File: config.mk
export PLATFORM = ihp-sg13g2
export DESIGN_NAME = ps2_ascii_decoder
export DESIGN_NICKNAME = d
export VERILOG_FILES = /design/src/rtl/ps2_ascii_decoder.sv
export SDC_FILE = /design/constraint.sdc
export NUM_CORES = 1
export LEC_CHECK = 0
export ABC_AREA = 1
export BUFFER_PORTS_ARGS = -buffer_cell sg13g2_buf_2
export CAP_MARGIN = 40
export CORE_ASPECT_RATIO = 2
export CORE_MARGIN = 20
export CORE_UTILIZATION = 40
export CTS_CLUSTER_DIAMETER = 150
export DETAILED_ROUTE_END_ITERATION = 16
export GPL_TIMING_DRIVEN = 0
export MAX_ROUTING_LAYER = Metal4
export PLACE_DENSITY = 0.61
export SLEW_MARGIN = 0
export SYNTH_ARGS = -nofsm -noshare
export SYNTH_HDL_FRONTEND = slang
export SYNTH_SLANG_ARGS = --single-unit
File: constraint.sdc
create_clock -name clk -period 1.8 [get_ports clk]
set_input_delay 0.18 -clock clk [delete_from_list [all_inputs] [get_ports clk]]
set_output_delay 0.18 -clock clk [all_outputs]
set_load 0.03 [all_outputs]
File: src/rtl/ps2_ascii_decoder.sv
// PS/2 set-2 byte stream to ASCII decoder with make/break/extended prefix tracking,
// internal shift/caps-lock state and a show-ahead character FIFO.
module ps2_ascii_decoder #(
  parameter int unsigned DEPTH       = 8,
  parameter bit          MAP_LETTERS = 1'b1
) (
  input  logic       clk,
  input  logic       reset,
  input  logic [7:0] scan_code,
  input  logic       scan_valid,
  input  logic       rd_en,
  output logic [7:0] ascii_out,
  output logic       empty,
  output logic       full,
  output logic       overflow,
  output logic       shift_active,
  output logic       caps_lock
);

  localparam int unsigned PW = (DEPTH > 1) ? $clog2(DEPTH) : 1;
  localparam int unsigned CW = PW + 1;

  localparam logic [7:0] CODE_BREAK  = 8'hF0;
  localparam logic [7:0] CODE_EXT    = 8'hE0;
  localparam logic [7:0] CODE_LSHIFT = 8'h12;
  localparam logic [7:0] CODE_RSHIFT = 8'h59;
  localparam logic [7:0] CODE_CAPS   = 8'h58;

  typedef enum logic [1:0] {
    IDLE      = 2'd0,
    BREAK     = 2'd1,
    EXT       = 2'd2,
    EXT_BREAK = 2'd3
  } state_e;

  state_e     state_q;
  logic       lshift_q;
  logic       rshift_q;
  logic       caps_q;
  logic       caps_held_q;
  logic       shift_q;

  logic [7:0]    mem_q [DEPTH];
  logic [PW-1:0] wr_ptr_q, wr_ptr_d;
  logic [PW-1:0] rd_ptr_q, rd_ptr_d;
  logic [CW-1:0] count_q, count_d;
  logic [7:0]    head_q, head_d;
  logic          empty_q;
  logic          full_q;
  logic          overflow_q;

  logic       hit_c;
  logic       letter_c;
  logic       digit_c;
  logic [7:0] lower_c;
  logic [7:0] char_c;
  logic       upper_c;
  logic       push_req_c;
  logic       push_c;
  logic       pop_c;
  logic       drop_c;

  // Scan code lookup; lower_c holds the lower-case form for letters.
  always_comb begin
    hit_c    = 1'b1;
    letter_c = 1'b0;
    lower_c  = 8'h00;
    unique case (scan_code)
      8'h45: lower_c = 8'h30;
      8'h16: lower_c = 8'h31;
      8'h1E: lower_c = 8'h32;
      8'h26: lower_c = 8'h33;
      8'h25: lower_c = 8'h34;
      8'h2E: lower_c = 8'h35;
      8'h36: lower_c = 8'h36;
      8'h3D: lower_c = 8'h37;
      8'h3E: lower_c = 8'h38;
      8'h46: lower_c = 8'h39;
      8'h29: lower_c = 8'h20;
      8'h5A: lower_c = 8'h0D;
      8'h1C: begin letter_c = 1'b1; lower_c = 8'h61; end
      8'h32: begin letter_c = 1'b1; lower_c = 8'h62; end
      8'h21: begin letter_c = 1'b1; lower_c = 8'h63; end
      8'h23: begin letter_c = 1'b1; lower_c = 8'h64; end
      8'h24: begin letter_c = 1'b1; lower_c = 8'h65; end
      8'h2B: begin letter_c = 1'b1; lower_c = 8'h66; end
      8'h34: begin letter_c = 1'b1; lower_c = 8'h67; end
      8'h33: begin letter_c = 1'b1; lower_c = 8'h68; end
      8'h43: begin letter_c = 1'b1; lower_c = 8'h69; end
      8'h3B: begin letter_c = 1'b1; lower_c = 8'h6A; end
      8'h42: begin letter_c = 1'b1; lower_c = 8'h6B; end
      8'h4B: begin letter_c = 1'b1; lower_c = 8'h6C; end
      8'h3A: begin letter_c = 1'b1; lower_c = 8'h6D; end
      8'h31: begin letter_c = 1'b1; lower_c = 8'h6E; end
      8'h44: begin letter_c = 1'b1; lower_c = 8'h6F; end
      8'h4D: begin letter_c = 1'b1; lower_c = 8'h70; end
      8'h15: begin letter_c = 1'b1; lower_c = 8'h71; end
      8'h2D: begin letter_c = 1'b1; lower_c = 8'h72; end
      8'h1B: begin letter_c = 1'b1; lower_c = 8'h73; end
      8'h2C: begin letter_c = 1'b1; lower_c = 8'h74; end
      8'h3C: begin letter_c = 1'b1; lower_c = 8'h75; end
      8'h2A: begin letter_c = 1'b1; lower_c = 8'h76; end
      8'h1D: begin letter_c = 1'b1; lower_c = 8'h77; end
      8'h22: begin letter_c = 1'b1; lower_c = 8'h78; end
      8'h35: begin letter_c = 1'b1; lower_c = 8'h79; end
      8'h1A: begin letter_c = 1'b1; lower_c = 8'h7A; end
      default: hit_c = 1'b0;
    endcase
    digit_c = (lower_c >= 8'h30) && (lower_c <= 8'h39);
    // Legacy game map keeps only digits plus o and x.
    if (!MAP_LETTERS && !digit_c && (scan_code != 8'h44) && (scan_code != 8'h22)) begin
      hit_c = 1'b0;
    end
  end

  assign upper_c    = (lshift_q | rshift_q) ^ caps_q;
  assign char_c     = (letter_c && upper_c) ? (lower_c - 8'h20) : lower_c;
  assign push_req_c = scan_valid && (state_q == IDLE) && hit_c;

  // Prefix tracker with shift and caps-lock state; advances only on valid bytes.
  always_ff @(posedge clk or posedge reset) begin
    if (reset) begin
      state_q     <= IDLE;
      lshift_q    <= 1'b0;
      rshift_q    <= 1'b0;
      caps_q      <= 1'b0;
      caps_held_q <= 1'b0;
      shift_q     <= 1'b0;
    end else if (scan_valid) begin
      case (state_q)
        IDLE: begin
          case (scan_code)
            CODE_BREAK:  state_q <= BREAK;
            CODE_EXT:    state_q <= EXT;
            CODE_LSHIFT: begin lshift_q <= 1'b1; shift_q <= 1'b1; end
            CODE_RSHIFT: begin rshift_q <= 1'b1; shift_q <= 1'b1; end
            CODE_CAPS: begin
              if (!caps_held_q) begin
                caps_q      <= ~caps_q;
                caps_held_q <= 1'b1;
              end
            end
            default: ;
          endcase
        end
        BREAK: begin
          state_q <= IDLE;
          case (scan_code)
            CODE_LSHIFT: begin lshift_q <= 1'b0; shift_q <= rshift_q; end
            CODE_RSHIFT: begin rshift_q <= 1'b0; shift_q <= lshift_q; end
            CODE_CAPS:   caps_held_q <= 1'b0;
            default: ;
          endcase
        end
        EXT:       state_q <= (scan_code == CODE_BREAK) ? EXT_BREAK : IDLE;
        EXT_BREAK: state_q <= IDLE;
        default:   state_q <= IDLE;
      endcase
    end
  end

  // FIFO next-state; head_d precomputes the show-ahead value including a write to an empty slot.
  always_comb begin
    pop_c    = rd_en && !empty_q;
    push_c   = push_req_c && (!full_q || pop_c);
    drop_c   = push_req_c && full_q && !pop_c;
    wr_ptr_d = push_c ? (wr_ptr_q + PW'(1)) : wr_ptr_q;
    rd_ptr_d = pop_c ? (rd_ptr_q + PW'(1)) : rd_ptr_q;
    count_d  = count_q + CW'(push_c) - CW'(pop_c);
    if (count_d == '0) begin
      head_d = 8'h00;
    end else if (push_c && (wr_ptr_q == rd_ptr_d)) begin
      head_d = char_c;
    end else begin
      head_d = mem_q[rd_ptr_d];
    end
  end

  always_ff @(posedge clk or posedge reset) begin
    if (reset) begin
      for (int i = 0; i < int'(DEPTH); i++) begin
        mem_q[i] <= 8'h00;
      end
      wr_ptr_q   <= '0;
      rd_ptr_q   <= '0;
      count_q    <= '0;
      head_q     <= 8'h00;
      empty_q    <= 1'b1;
      full_q     <= 1'b0;
      overflow_q <= 1'b0;
    end else begin
      if (push_c) begin
        mem_q[wr_ptr_q] <= char_c;
      end
      wr_ptr_q   <= wr_ptr_d;
      rd_ptr_q   <= rd_ptr_d;
      count_q    <= count_d;
      head_q     <= head_d;
      empty_q    <= (count_d == '0);
      full_q     <= (count_d == CW'(DEPTH));
      overflow_q <= overflow_q | drop_c;
    end
  end

  assign ascii_out    = head_q;
  assign empty        = empty_q;
  assign full         = full_q;
  assign overflow     = overflow_q;
  assign shift_active = shift_q;
  assign caps_lock    = caps_q;

endmodule
### Yosys cells after proc, flatten, opt, wreduce, memory -nomap -nowiden

Cells that the tools add are included.

* input bits: 12
* word-level logic and storage cells: 147
* output and inout bits: 13
* register bits: 92

* reduce and logical (&&, ||, !) cells: 26
* $add $sub $neg: 5
* $lt $le $gt $ge: 3
* multiplexer cells: 28
* eq/ne operators: 57
* bitwise logic cells: 7

Operator list (number)
* one-hot mux 7 bit (38 select lines): 1
* == test 8 x 6 -> 1 bit, second input constant: 23
* == test 8 x 7 -> 1 bit, second input constant: 10
* bitwise mux 64 bit: 1
* == test 8 x 5 -> 1 bit, second input constant: 8
* 2-to-1 mux 8 bit: 6
* OR reduction 38 bit: 1
* OR reduction 26 bit: 1
* binary-select mux 8 bit (select 3 bit): 1
* demux 8 bit (select 3 bit): 1
* AND reduction 4 bit: 5
* == test 8 bit, second input constant: 2
* one-hot mux 1 bit (2 select lines): 5
* logical AND 1 bit: 9
* 2-to-1 mux 1 bit: 9
* >= comparator 4 bit, second input constant: 2
* != test 2 x 1 -> 1 bit, second input constant: 4
* inverter 3 -> 4 bit: 2
* subtractor 8 x 6 -> 8 bit, second input constant: 1
* adder 3 x 1 -> 3 bit, second input constant: 2
* != test 2 bit, second input constant: 3
* one-hot mux 2 bit (3 select lines): 1
* adder 4 x 1 -> 4 bit: 1
* == test 2 bit, second input constant: 2
* other kinds (20): 25

### Logic depth before layout (Yosys ltp)

Gate-level depths: netlist of run 1.

* depth in word-level cells: 9
* depth in mapped cells: 21
* mapped depth without buffers: 21

### Least setup slack after synthesis of run 1

OpenSTA, ideal clock, no wires.

* path kind: input-to-reg
* from: input port scan_code[7]
* to: register head_q[0] (netlist: ascii_out[0])
* stages on the path: 20
* data required time: 1.678 ns
* data arrival time: 1.420 ns
* setup time: 0.122 ns
* path slack: 0.258 ns
* buffers on the path: 1
* path through: inv_2 > nand2_2 > nor2_2 > buf_8 > nand2_1 > nand2_1 > nor3_2 > nand2_1 > nor2_2 > nand2_2 > nand2_2 > nand3_1 > nand2_2 > nand3_1 > nand2_1 > nand2_1 > nand2_2 > nand2_2 > nor2_2 > nor2b_1

* longest elaborated chain between the ends: 9
* elaborated cells between the ends (all ways): 54
* classes of those cells: add/sub: 3; eq/ne: 38; mux: 6; reduce/logical: 7

Ends and longest elaborated chain
* start: declaration: line 9 `input logic [7:0] scan_code,`
* == test 8 x 5 -> 1 bit (tied with other cells): line 68 `unique case (scan_code)`
* OR reduction 38 bit (no source line)
* 2-to-1 mux 1 bit: line 68
* logical AND 1 bit: line 118 `assign push_req_c = scan_valid && (state_q == IDLE) && hit_c;`
* logical AND 1 bit: line 165 `push_c = push_req_c && (!full_q || pop_c);`
* adder 4 x 1 -> 4 bit: line 169 `count_d = count_q + CW'(push_c) - CW'(pop_c);`
* subtractor 4 x 1 -> 4 bit: line 169
* logical NOT 4 bit: line 170 `if (count_d == '0) begin`
* 2-to-1 mux 8 bit (*): line 170
* via head_d[0]: line 47 `logic [7:0] head_q, head_d;`
* end signal: assignment: line 187 `head_q <= 8'h00;`
* end signal: assignment: line 198 `head_q <= head_d;`
* end: declaration: line 47

Mark *: on every way through the listed nets, which the timed path passes. The rest lies on a longest branch.
A chain may end at the register's enable or synchronous reset.

### Worst setup path in the final report of run 1

* from: input port scan_code[6]
* to: register mem_q[42] (netlist name)

* longest elaborated chain between the ends: 6
* elaborated cells between the ends (all ways): 49
* classes of those cells: add/sub: 1; eq/ne: 38; mux: 5; reduce/logical: 5

Ends and longest elaborated chain
* branches (longest 6 deep; another with subtractor 8 x 6 -> 8 bit)
* end signal: indexed assignment: line 193 `mem_q[wr_ptr_q] <= char_c;`
* end: declaration: line 43 `logic [7:0] mem_q [DEPTH];`

Several ways; the timed one is not identified.

==> impl_results.rst, run 1 <==
.. list-table::
   :header-rows: 1

   * - Metric
     - Value
   * - Max IR drop VDD
     - 14.5 mV
   * - Number of distinct library cells after synthesis
     - 31
   * - Standard-cell rows
     - 54
   * - Reg-to-Reg Start
     - empty$_DFF_PP1_
   * - Hold WC Path Type
     - primary input to flip-flop
   * - Post-layout total power
     - 7.90 mW
   * - Metal4 routed wirelength
     - 2.07 mm
   * - GR Util All Layers
     - 0.104
   * - Placed Cells incl. Taps
     - 682
   * - Run status
     - complete, but fails checks
   * - Skew final
     - 7.47 ps
   * - Synth Net Count
     - 635
   * - Design area
     - 10500 sq um
   * - Initial core utilization
     - 0.410
   * - Failing checks
     - fanout limit
   * - Worst slew pin tran
     - 301 ps
   * - Min-Delay Path Depth
     - 3
   * - YS warnings
     - 1
   * - Count of fill cells added during filler insertion
     - 1277
   * - CTS H-tree depth
     - 4
   * - Synth Cell Area
     - 8710 sq um
   * - Setup slack at placement
     - -474 ps
   * - Initial DRT Pass Iterations
     - 5
   * - Minimum setup slack in the final design
     - 108 ps
   * - Share of Yosys cell area claimed by the top area cell type
     - 0.473
   * - Number of max-fanout violations in the final report
     - 1
   * - Average instance area after synthesis
     - 14.0 sq um
   * - Minimum period implied by the final worst setup slack
     - 1690 ps
   * - Most frequently used cell type in the post-synthesis netlist
     - sg13g2_nand2_1
   * - Number of buffers added by the clock tree synthesis step
     - 17
   * - Critical Path RT
     - 1970 ps
   * - Std-Cell Core Area
     - 21300 sq um
   * - Count of antenna-violating nets left after detailed routing
     - 0
   * - Cell count after synthesis
     - 623
   * - Number of well taps
     - 0
   * - Number of vias per cell after detailed routing
     - 6.39
   * - Overall die area
     - 35900 sq um
   * - DRC errors left
     - 0
   * - CP Launch Type
     - primary input
   * - Clock tree from TritonCTS
     - built
   * - Wire per inst
     - 26.4 um
   * - Part of the Yosys area used for sequential elements
     - 0.473
   * - Leak Pwr
     - 736 nW
   * - Hold Violations, Final
     - 0
   * - Setup-violating endpoint count in the final report
     - 0
   * - Clock-pin slew on the worst setup and hold paths
     - 30 ps
   * - Inserted Diodes
     - 0
   * - Clock latency at the later pin of the worst-skew pair
     - 300 ps
   * - Die extent in y
     - 249 um
   * - Achievable frequency
     - 0.591 GHz
   * - Final cycle utilization of the critical path
     - 0.940
   * - Pin count of the biggest net entering global routing
     - 17
   * - Routed vias
     - 4670
   * - Number of antenna violations at the first check in global routing
     - 0
   * - Chip Width
     - 144 um
   * - Number of global-route vias before repair
     - 4302
   * - Worst-path maximum fanout
     - 8
   * - Depth of the worst register-to-register path
     - 14
   * - Hpwl dp
     - 15.3 mm
   * - Number of standard cells in the layout, taps in and fillers out
     - 731
   * - Layout Area Growth over Synthesis
     - 20.2%
   * - Placed instance area
     - 9180 sq um
   * - Cell type with the largest total area after synthesis
     - sg13g2_dfrbpq_1
   * - Wire length of the first global-routing pass
     - 29.2 mm
   * - Hold path endpoint
     - state_q[0]$_DFFE_PP0P_
   * - Share of layout cells above drive strength 1
     - 0.222
   * - Capturing element type of the critical path
     - flip-flop
   * - Final Slew Violations
     - 0
   * - Worst slew slack as a fraction of its limit
     - 0.880
   * - Reg2Reg Setup Slack
     - 150 ps
   * - Initial DRC Count
     - 308
   * - Sinks on Clock Net
     - 84
   * - Hold path start
     - scan_valid
   * - Metal2 layer wirelength in the final routing
     - 10.9 mm
   * - Clock Tree Buf Depth
     - 2
   * - Capture instance of the worst register-to-register path
     - ascii_out[6]$_DFF_PP0_
   * - Most area-consuming cells after synthesis
     - sg13g2_dfrbpq_1 (47%), sg13g2_nand2_1 (11%), sg13g2_o21ai_1 (7.3%)
   * - Routability Congestion
     - 0.629
   * - Overflow left after global routing
     - 0
   * - Net count, final
     - 733
   * - CTS Root Buffer Type
     - sg13g2_buf_8
   * - Cell types with the highest counts after synthesis
     - sg13g2_nand2_1 (126), sg13g2_dfrbpq_1 (84), sg13g2_o21ai_1 (70), sg13g2_nor2_1 (67), sg13g2_a21oi_1 (60)
   * - Power density over cell area
     - 755 nW/um^2
   * - Number of max-cap violations
     - 0
   * - Most common flop cell mapped by yosys
     - sg13g2_dfrbpq_1
   * - Total length of routed wires
     - 19.3 mm
   * - Critical path class
     - primary input to flip-flop
   * - Flip-flop and latch count after synthesis
     - 84
   * - Worst path arrival time
     - 1860 ps
   * - Port Buffers
     - 24
   * - Wire length on Metal3
     - 6.29 mm
   * - Top-Level Pins
     - 25
==> power breakdown <==
| part | switching (mW) | internal [mW] |
|---|---|---|
| Clock | 0.602 | 1.35 |
| Combinational | 1.53 | 0.986 |
| Sequential | 0.170 | 3.27 |
| Total | 2.30 | 5.61 |
==> what timing repair did <==
action,in CTS,in global routing
setup buffers,4,16
hold buffers,0,0
pin swaps,5,22
endpoints found under the setup margin,50,56
gates resized for setup,25,47
==> cell families after synthesis <==
group                     count (synthesis)  synth area share
DFF                                      84             0.473
and+or+nand+nor                         292             0.279
xor gates and xnor gates                 14            0.0233
other                                     1          0.000834
AOI/OAI and AO/OA                       140             0.149
buffers and inverters                    92            0.0752
==> sequential cells by signal, indices dropped and copies added (netlist names), 2 cells and up <==
register,cells
ascii_out,8
mem_q,56
count_q,4
state_q,2
wr_ptr_q,3
rd_ptr_q,3
==> critical path: stages <==
cell and delay [ps]:
sg13g2_buf_8 60, sg13g2_inv_2 30, sg13g2_nand2_2 80, sg13g2_nor2_2 230, sg13g2_nand2_2 130, sg13g2_nand3_1 70
sg13g2_nor2_1 50, sg13g2_nand2_1 40, sg13g2_nor2_2 40, sg13g2_nand2_2 50, sg13g2_nand2_2 100, sg13g2_nor2b_2 100
sg13g2_inv_2 60, sg13g2_nor2_2 110, sg13g2_inv_2 60, sg13g2_nor3_2 130, sg13g2_buf_4 130, sg13g2_buf_4 110
sg13g2_nand2_1 60, sg13g2_o21ai_1 40
==> cells in the final DEF, fill, tap and decap left out, types with 4 or more instances in the layout <==
cell             synthesis  layout
sg13g2_nor3_2            4       4
sg13g2_nand3_1          17      17
sg13g2_buf_1            11      44
sg13g2_xnor2_1          10      10
sg13g2_nor2_1           67      63
sg13g2_a21oi_1          60      56
sg13g2_buf_4             2       8
sg13g2_nor3_1            8       8
sg13g2_buf_16            0      17
sg13g2_nand2_2          21      44
sg13g2_nand4_1           7       7
sg13g2_inv_2             9      11
sg13g2_nand2b_1          7       7
sg13g2_xor2_1            4       4
sg13g2_buf_8             4      11
sg13g2_buf_2             6      39
sg13g2_nor2_2           17      21
sg13g2_o21ai_1          70      70
sg13g2_dfrbpq_1         84      84
sg13g2_nand2_1         126     103
sg13g2_nor2b_1           9       9
sg13g2_a22oi_1           8       8
sg13g2_a21oi_2           0       4
sg13g2_inv_1            59      68
==> layout make-up <==
type / count / area, sq um / area share
Timing Repair Buffer: 79 / 791 / 0.0756
Tie cell: 1 / 7.26 / 0.000694
Multi-Input combinational cell: 446 / 4050 / 0.387
Inverter: 69 / 406 / 0.0388
Buffer: 23 / 279 / 0.0267
Sequential cell: 84 / 4120 / 0.393
Clock inverter: 12 / 65.3 / 0.00624
Clock buffer: 17 / 749 / 0.0716
==> stage by stage <==
step	hold WS (ps)	setup TNS (ps)	util
global placement	273	-9180	0.420
finish	161	0	0.492
CTS	130	-12.2	0.475
detailed placement	281	-22410	0.432
global route	160	-24.3	0.492
floorplan	268	0	-
==> worst max-delay path by stage <==
stage,startpoint,endpoint,slack [ps],cells past startpoint
6_report,scan_code[6],mem_q[42]$_DFFE_PP0P_,110,20
5_1_grt,empty$_DFF_PP1_,ascii_out[5]$_DFF_PP0_,-10,14
4_1_cts,scan_code[7],mem_q[0]$_DFFE_PP0P_,-10,20
3_5_place_dp,scan_code[7],ascii_out[5]$_DFF_PP0_,-470,18
3_3_place_gp,scan_code[7],ascii_out[5]$_DFF_PP0_,-330,16
2_1_floorplan,scan_code[7],ascii_out[0]$_DFF_PP0_,260,20
==> layer usage <==
| metal | up-vias | GRT usage | share of wire |
|---|---|---|---|
| Metal5 | - | - | 0 |
| Metal4 | 0 | 0.0123 | 0.11 |
| Metal3 | 207 | 0.0824 | 0.33 |
| Metal2 | 2168 | 0.226 | 0.57 |
| Metal1 | 2295 | - | - |
Power figures use the tool's default switching activity.
==> run 2: changes to the inputs <==
--- a/config.mk
+++ b/config.mk
@@ -7,7 +7,6 @@
 export LEC_CHECK = 0
 export ABC_AREA = 1
 export BUFFER_PORTS_ARGS = -buffer_cell sg13g2_buf_2
-export CAP_MARGIN = 40
 export CORE_ASPECT_RATIO = 2
 export CORE_MARGIN = 20
 export CORE_UTILIZATION = 40
@@ -16,6 +15,7 @@
 export GPL_TIMING_DRIVEN = 0
 export MAX_ROUTING_LAYER = Metal4
 export PLACE_DENSITY = 0.61
+export REMOVE_ABC_BUFFERS = 1
 export SLEW_MARGIN = 0
 export SYNTH_ARGS = -nofsm -noshare
 export SYNTH_HDL_FRONTEND = slang
==> constraint.sdc (replaced) <==
create_clock -name clk -period 1.8 [get_ports clk]
set_input_delay 0.18 -clock clk [delete_from_list [all_inputs] [get_ports clk]]
set_output_delay 0.18 -clock clk [all_outputs]
set_load 0.01 [all_outputs]
==> impl_results.rst, run 2 (synthesis results as in run 1) <==
.. list-table::
   :header-rows: 1

   * - Metric
     - Value
   * - Setup crit start
     - scan_code[7] (was scan_code[6])
   * - Std-Cell Core Area
     - 21300 sq um (unchanged)
   * - CP max stage delay
     - 190 ps (was 230 ps)
   * - Initial DRT Pass Iterations
     - 4 (was 5)
   * - CP Launch Type
     - primary input (unchanged)
   * - Max FFs per register
     - 56 (unchanged)
   * - Count of antenna-violating nets left after detailed routing
     - 0 (unchanged)
   * - Die extent in y
     - 249 um (unchanged)
   * - Overflow left after global routing
     - 0 (unchanged)
   * - Standard-cell rows
     - 54 (unchanged)
   * - Achievable frequency
     - 0.609 GHz (was 0.591 GHz)
   * - Pin count of the biggest net entering global routing
     - 17 (unchanged)
   * - Share of layout cells above drive strength 1
     - 0.180 (was 0.222)
   * - CTS Root Buffer Type
     - sg13g2_buf_8 (unchanged)
   * - Worst-path cell with the longest stage delay
     - sg13g2_nor2_2 (unchanged)
   * - DRC errors left
     - 0 (unchanged)
   * - Number of global-route vias before repair
     - 4365 (was 4302)
   * - Number of antenna violations at the first check in global routing
     - 0 (unchanged)
   * - Number of max-fanout violations in the final report
     - 1 (unchanged)
   * - Routability Congestion
     - 0.603 (was 0.629)
   * - Skew final
     - 9.61 ps (was 7.47 ps)
   * - Initial core utilization
     - 0.410 (unchanged)
   * - Number of vias per cell after detailed routing
     - 6.45 (was 6.39)
   * - Overall die area
     - 35900 sq um (unchanged)
   * - Design area
     - 10100 sq um (was 10500 sq um)
   * - Leading cell type in the layout, fill and taps excluded
     - sg13g2_nand2_1 (unchanged)
   * - Hold Violations, Final
     - 0 (unchanged)
   * - Max IR drop VDD
     - 9.34 mV (was 14.5 mV)
   * - Number of well taps
     - 0 (unchanged)
   * - Final cycle utilization of the critical path
     - 0.913 (was 0.940)
   * - Worst slew pin tran
     - 265 ps (was 301 ps)
   * - Area taken by multi-input logic gates
     - 3960 sq um (was 4050 sq um)
   * - Worst-path maximum fanout
     - 8 (unchanged)
   * - Delay-heaviest family, CP
     - simple AND/OR/NAND/NOR gates (unchanged)
   * - Clock tree from TritonCTS
     - built (unchanged)
   * - RSZ-0062 raised after global routing
     - yes
   * - Number of buffers and inverters on the critical path
     - 5 (was 6)
   * - Hold WC Path Type
     - primary input to flip-flop (unchanged)
   * - Net count, final
     - 717 (was 733)
   * - Critical path class
     - primary input to flip-flop (unchanged)
   * - Sinks on Clock Net
     - 84 (unchanged)
   * - Ordered list of cells on the worst path
     - buf_2 > inv_2 > nand2_2 > nor2_2 > buf_1 > nand2_1 > nand3_1 > nor2_1 > nand2_1 > nor2_2 > nand2_2 > nand2_2 > nor2b_2 > inv_2 > nor2_2 > nand2_2 > nor2_2 > buf_4 > nor2_1 > a21oi_1 (was buf_8 > inv_2 > nand2_2 > nor2_2 > nand2_2 > nand3_1 > nor2_1 > nand2_1 > nor2_2 > nand2_2 > nand2_2 > nor2b_2 > inv_2 > nor2_2 > inv_2 > nor3_2 > buf_4 > buf_4 > nand2_1 > o21ai_1)
   * - Number of max-cap violations
     - 0 (unchanged)
   * - Number of buffers added by the clock tree synthesis step
     - 17 (unchanged)
   * - Top-Level Pins
     - 25 (unchanged)
   * - Inserted Diodes
     - 0 (unchanged)
   * - Leak Pwr
     - 749 nW (was 736 nW)
   * - Power density over cell area
     - 755 nW/um^2 (about the same)
   * - Port Buffers
     - 24 (unchanged)
   * - Failing checks
     - fanout limit (unchanged)
   * - Worst path arrival time
     - 1810 ps (was 1860 ps)
   * - Count of hold-fix buffers inserted at cts
     - 0 (unchanged)
   * - Minimum period implied by the final worst setup slack
     - 1640 ps (was 1690 ps)
   * - Setup-violating endpoint count in the final report
     - 0 (unchanged)
   * - Total area of sequential cells
     - 4120 sq um (unchanged)
   * - Most flops, register
     - mem_q (unchanged)
   * - Wire length of the first global-routing pass
     - 28.2 mm (was 29.2 mm)
   * - Run status
     - complete, but fails checks (unchanged)
   * - Final Slew Violations
     - 0 (unchanged)
   * - Most frequent cells in the layout
     - sg13g2_nand2_1 (121), sg13g2_dfrbpq_1 (84), sg13g2_o21ai_1 (70) (was sg13g2_nand2_1 (103), sg13g2_dfrbpq_1 (84), sg13g2_o21ai_1 (70))
   * - Count of fill cells added during filler insertion
     - 1311 (was 1277)
   * - Total length of routed wires
     - 17.9 mm (was 19.3 mm)
   * - Clock latency at the later pin of the worst-skew pair
     - 300 ps (about the same)
   * - Clock Tree Buf Depth
     - 2 (unchanged)
   * - Post-layout total power
     - 7.61 mW (was 7.90 mW)
   * - Placed instance area
     - 9040 sq um (was 9180 sq um)
   * - Layout Area Growth over Synthesis
     - 15.7% (was 20.2%)
   * - Critical Path RT
     - 1970 ps (about the same)
   * - Hold path start
     - scan_valid (unchanged)
   * - Reg-to-Reg Start
     - empty$_DFF_PP1_ (unchanged)
   * - GR Util All Layers
     - 0.0983 (was 0.104)
   * - Hpwl dp
     - 14.2 mm (was 15.3 mm)
   * - CTS H-tree depth
     - 4 (unchanged)
   * - Clock-pin slew on the worst setup and hold paths
     - 30 ps (about the same)
   * - Initial DRC Count
     - 221 (was 308)
   * - Worst slew slack as a fraction of its limit
     - 0.894 (was 0.880)
   * - Routed vias
     - 4614 (was 4670)
   * - Capturing element type of the critical path
     - flip-flop (unchanged)
   * - Chip Width
     - 144 um (unchanged)
   * - Wire per inst
     - 25.0 um (was 26.4 um)
## run 2: final timing paths
kind | slack [ps] | depth (start not counted) | end
setup / recovery | 160 | 20 | mem_q[3]$_DFFE_PP0P_
hold / removal | 170 | 3 | state_q[0]$_DFFE_PP0P_
setup reg to reg | 170 | 11 | ascii_out[1]$_DFF_PP0_
hold reg to reg | 280 | 2 | overflow$_DFF_PP0_
max in group asynchronous | 900 | 5 | mem_q[24]$_DFFE_PP0P_
min in group asynchronous | 300 | 3 | shift_active$_DFFE_PP0P_
## run 2: stage by stage
stage | std cells | hold slack [ps] | utilization | setup WS, ps | TNS (ps)
finish | 715 | 165 | 0.474 | 157 | 0
global route | 715 | 163 | 0.474 | -22.7 | -26.7
CTS | 706 | 139 | 0.465 | 31.6 | 0
detailed placement | 676 | 274 | 0.425 | -472 | -13750
global placement | 624 | 277 | 0.408 | -822 | -65790
floorplan | 600 | 268 | - | -47.8 | -3850
## run 2: report_power, final
part | switching (mW) | internal, mW
logic | 1.28 | 0.936
registers | 0.177 | 3.27
clock network | 0.598 | 1.35
## run 2: cell type report
type | instances | share of cell area
inverters | 69 | 0.0400
multi-input cells | 446 | 0.393
repair buffers | 86 | 0.0776
tie cells | 1 | 0.000720
flip-flops and latches | 84 | 0.408
clock buffers | 17 | 0.0744
clock inverters | 12 | 0.00648
## run 2: layer usage
layer / global-route usage / vias to the layer above / wire length (um)
Metal5: - / - / 0
Metal4: 0.00650 / 0 / 1290
Metal3: 0.0826 / 211 / 6130
Metal2: 0.211 / 2139 / 10500
Metal1: - / 2264 / -
## run 2: what timing repair did
item / 4_1_cts / 5_1_grt
setup buffers: 1 / 10
hold endpoints to repair: 0 / 0
setup endpoints to repair: 7 / 58
pin swaps: 2 / 5
resized for setup: 11 / 31
## run 2: worst register-to-register path: stages (launching register included)
cell and delay [ps]:
sg13g2_dfrbpq_1 190, sg13g2_nand2_2 90, sg13g2_inv_2 70, sg13g2_nand3_1 90
sg13g2_xnor2_1 130, sg13g2_buf_1 220, sg13g2_xnor2_1 140, sg13g2_nand4_1 110
sg13g2_buf_2 120, sg13g2_buf_2 130, sg13g2_o21ai_1 110, sg13g2_nor2b_1 110
==> run 3: changes to the inputs <==
--- a/config.mk
+++ b/config.mk
@@ -14,8 +14,6 @@
 export DETAILED_ROUTE_END_ITERATION = 16
 export GPL_TIMING_DRIVEN = 0
 export MAX_ROUTING_LAYER = Metal4
-export PLACE_DENSITY = 0.61
-export REMOVE_ABC_BUFFERS = 1
 export SLEW_MARGIN = 0
 export SYNTH_ARGS = -nofsm -noshare
 export SYNTH_HDL_FRONTEND = slang
==> impl_results.rst, run 3 (synthesis results as in run 1) <==
.. list-table::
   :header-rows: 1

   * - Metric
     - Value
   * - Sinks on Clock Net
     - 84 (unchanged)
   * - Clock latency at the later pin of the worst-skew pair
     - 300 ps (about the same)
   * - Worst-path maximum fanout
     - 8 (unchanged)
   * - Worst path arrival time
     - 1870 ps (was 1810 ps)
   * - Placed instance area
     - 9190 sq um (was 9040 sq um)
   * - Routed vias
     - 4751 (was 4614)
   * - Achievable frequency
     - 0.582 GHz (was 0.609 GHz)
   * - Worst slew slack as a fraction of its limit
     - 0.881 (was 0.894)
   * - Critical path class
     - primary input to flip-flop (unchanged)
   * - Hold path start
     - scan_valid (unchanged)
   * - GR Util All Layers
     - 0.0987 (was 0.0983)
   * - Top-Level Pins
     - 25 (unchanged)
   * - Number of max-fanout violations in the final report
     - 1 (unchanged)
   * - Clock Tree Buf Depth
     - 2 (unchanged)
   * - Initial DRC Count
     - 326 (was 221)
   * - Overflow left after global routing
     - 0 (unchanged)
   * - Port Buffers
     - 24 (unchanged)
   * - Setup crit start
     - scan_code[7] (unchanged)
   * - Final hold slack
     - 161 ps (was 165 ps)
   * - Most flops, register
     - mem_q (unchanged)
   * - Number of buffers and inverters on the critical path
     - 6 (was 5)
   * - Number of antenna violations at the first check in global routing
     - 0 (unchanged)
   * - Final Slew Violations
     - 0 (unchanged)
   * - Final cycle utilization of the critical path
     - 0.955 (was 0.913)
   * - CTS Root Buffer Type
     - sg13g2_buf_8 (unchanged)
   * - Max FFs per register
     - 56 (unchanged)
   * - CP Launch Type
     - primary input (unchanged)
   * - Count of antenna-violating nets left after detailed routing
     - 0 (unchanged)
   * - Count of fill cells added during filler insertion
     - 1262 (was 1311)
   * - Inserted Diodes
     - 0 (unchanged)
   * - CP max stage delay
     - 190 ps (about the same)
   * - Die extent in y
     - 249 um (unchanged)
   * - Wire length of the first global-routing pass
     - 28.3 mm (was 28.2 mm)
   * - Total length of routed wires
     - 18.7 mm (was 17.9 mm)
   * - Clock-pin slew on the worst setup and hold paths
     - 30 ps (about the same)
   * - Minimum period implied by the final worst setup slack
     - 1720 ps (was 1640 ps)
   * - Net count, final
     - 756 (was 717)
   * - Std-Cell Core Area
     - 21300 sq um (unchanged)
   * - Hold WC Path Type
     - primary input to flip-flop (unchanged)
   * - Delay-heaviest family, CP
     - simple AND/OR/NAND/NOR gates (unchanged)
   * - Ordered list of cells on the worst path
     - buf_8 > inv_4 > nand2_2 > nor2_2 > buf_1 > nand2_2 > nand2_2 > nor3_2 > nand2_2 > nor2_2 > nand2_2 > nand2_2 > nor2b_2 > inv_2 > nor2_2 > nand2_1 > buf_2 > buf_1 > o21ai_1 (was buf_2 > inv_2 > nand2_2 > nor2_2 > buf_1 > nand2_1 > nand3_1 > nor2_1 > nand2_1 > nor2_2 > nand2_2 > nand2_2 > nor2b_2 > inv_2 > nor2_2 > nand2_2 > nor2_2 > buf_4 > nor2_1 > a21oi_1)
   * - Hold Violations, Final
     - 0 (unchanged)
   * - Failing checks
     - fanout limit (unchanged)
   * - Critical Path RT
     - 1950 ps (was 1970 ps)
   * - DRC errors left
     - 0 (unchanged)
   * - Leak Pwr
     - 724 nW (was 749 nW)
   * - Post-layout total power
     - 7.68 mW (was 7.61 mW)
   * - Share of layout cells above drive strength 1
     - 0.221 (was 0.180)
   * - Reg-to-Reg Start
     - state_q[1]$_DFFE_PP0P_ (was empty$_DFF_PP1_)
   * - Initial core utilization
     - 0.410 (unchanged)
   * - Number of standard cells in the layout, taps in and fillers out
     - 754 (was 715)
   * - Skew final
     - 9.97 ps (was 9.61 ps)
   * - Number of well taps
     - 0 (unchanged)
   * - Most frequent cells in the layout
     - sg13g2_nand2_1 (98), sg13g2_dfrbpq_1 (84), sg13g2_buf_1 (71) (was sg13g2_nand2_1 (121), sg13g2_dfrbpq_1 (84), sg13g2_o21ai_1 (70))
   * - Power density over cell area
     - 722 nW/um^2 (was 755 nW/um^2)
   * - Overall die area
     - 35900 sq um (unchanged)
   * - Pin count of the biggest net entering global routing
     - 17 (unchanged)
   * - Layout Area Growth over Synthesis
     - 22.2% (was 15.7%)
   * - CTS H-tree depth
     - 4 (unchanged)
   * - Number of buffers added by the clock tree synthesis step
     - 17 (unchanged)
   * - Hpwl dp
     - 14.4 mm (was 14.2 mm)
   * - Run status
     - complete, but fails checks (unchanged)
   * - Routability Congestion
     - 0.626 (was 0.603)
   * - Number of max-cap violations
     - 0 (unchanged)
   * - Number of global-route vias before repair
     - 4326 (was 4365)
   * - Placed Cells incl. Taps
     - 683 (was 676)
   * - Number of vias per cell after detailed routing
     - 6.30 (was 6.45)
   * - Leading cell type in the layout, fill and taps excluded
     - sg13g2_nand2_1 (unchanged)
   * - Standard-cell rows
     - 54 (unchanged)
   * - Initial DRT Pass Iterations
     - 4 (unchanged)
   * - Worst-path cell with the longest stage delay
     - sg13g2_nor2_2 (unchanged)
   * - Clock tree from TritonCTS
     - built (unchanged)
   * - Wire per inst
     - 24.8 um (was 25.0 um)
   * - Library cell appearing most often on the critical path
     - sg13g2_nand2_2
   * - Capturing element type of the critical path
     - flip-flop (unchanged)
   * - Design area
     - 10600 sq um (was 10100 sq um)
   * - Worst slew pin tran
     - 298 ps (was 265 ps)
   * - Setup-violating endpoint count in the final report
     - 0 (unchanged)
   * - Max IR drop VDD
     - 7.05 mV (was 9.34 mV)
   * - Chip Width
     - 144 um (unchanged)
## run 3: worst paths after layout
kind	cells past startpoint	slack (ps)	end
min in group asynchronous	3	240	wr_ptr_q[0]$_DFFE_PP0P_
worst max-delay path	19	80	mem_q[24]$_DFFE_PP0P_
worst min register to register	2	280	overflow$_DFF_PP0_
max in group asynchronous	6	910	empty$_DFF_PP1_
worst max register to register	11	170	mem_q[24]$_DFFE_PP0P_
worst min-delay path	3	160	state_q[0]$_DFFE_PP0P_
## run 3: tightest hold or removal path: stages
cell and delay [ps]:
sg13g2_buf_2 60, sg13g2_a21oi_1 90, sg13g2_a22oi_1 60
## run 3: metal layers
| metal | global-route usage | vias to the layer above | routed length [um] |
|---|---|---|---|
| Metal5 | - | - | 0 |
| Metal4 | 0.0105 | 0 | 2150 |
| Metal3 | 0.0832 | 235 | 6330 |
| Metal2 | 0.208 | 2180 | 10200 |
| Metal1 | - | 2336 | - |
## run 3: power breakdown
group / internal, mW / switching (mW)
Sequential: 3.27 / 0.164
Combinational: 0.917 / 1.38
Clock: 1.35 / 0.594
Total: 5.54 / 2.14
## run 3: layout make-up
| class | instances | area [sq um] | area share |
|---|---|---|---|
| buffer | 23 | 270 | 0.0254 |
| clock buffer | 17 | 749 | 0.0704 |
| clock inverter | 12 | 65.3 | 0.00614 |
| inverter | 69 | 417 | 0.0392 |
| multi-input combinational | 446 | 4080 | 0.383 |
| sequential | 84 | 4120 | 0.387 |
| tie | 1 | 7.26 | 0.000682 |
| timing repair buffer | 102 | 936 | 0.0880 |
## run 3: through the flow
| stage | TNS (ps) | setup WS (ps) | utilization |
|---|---|---|---|
| after detailed placement | -23160 | -503 | 0.432 |
| after CTS | 0 | 0.0735 | 0.475 |
| after global routing | -151 | -27.7 | 0.500 |
| after global placement | -10050 | -254 | 0.420 |
| final | 0 | 81.1 | 0.500 |
| after floorplan | 0 | 258 | - |
## run 3: what timing repair did
item                       4_1_cts  5_1_grt
cloned                           0        0
setup buffers                    7       35
setup endpoints to repair       51       59
gates resized for setup         17       62
pin swaps                        5       30
hold buffers                     0        0
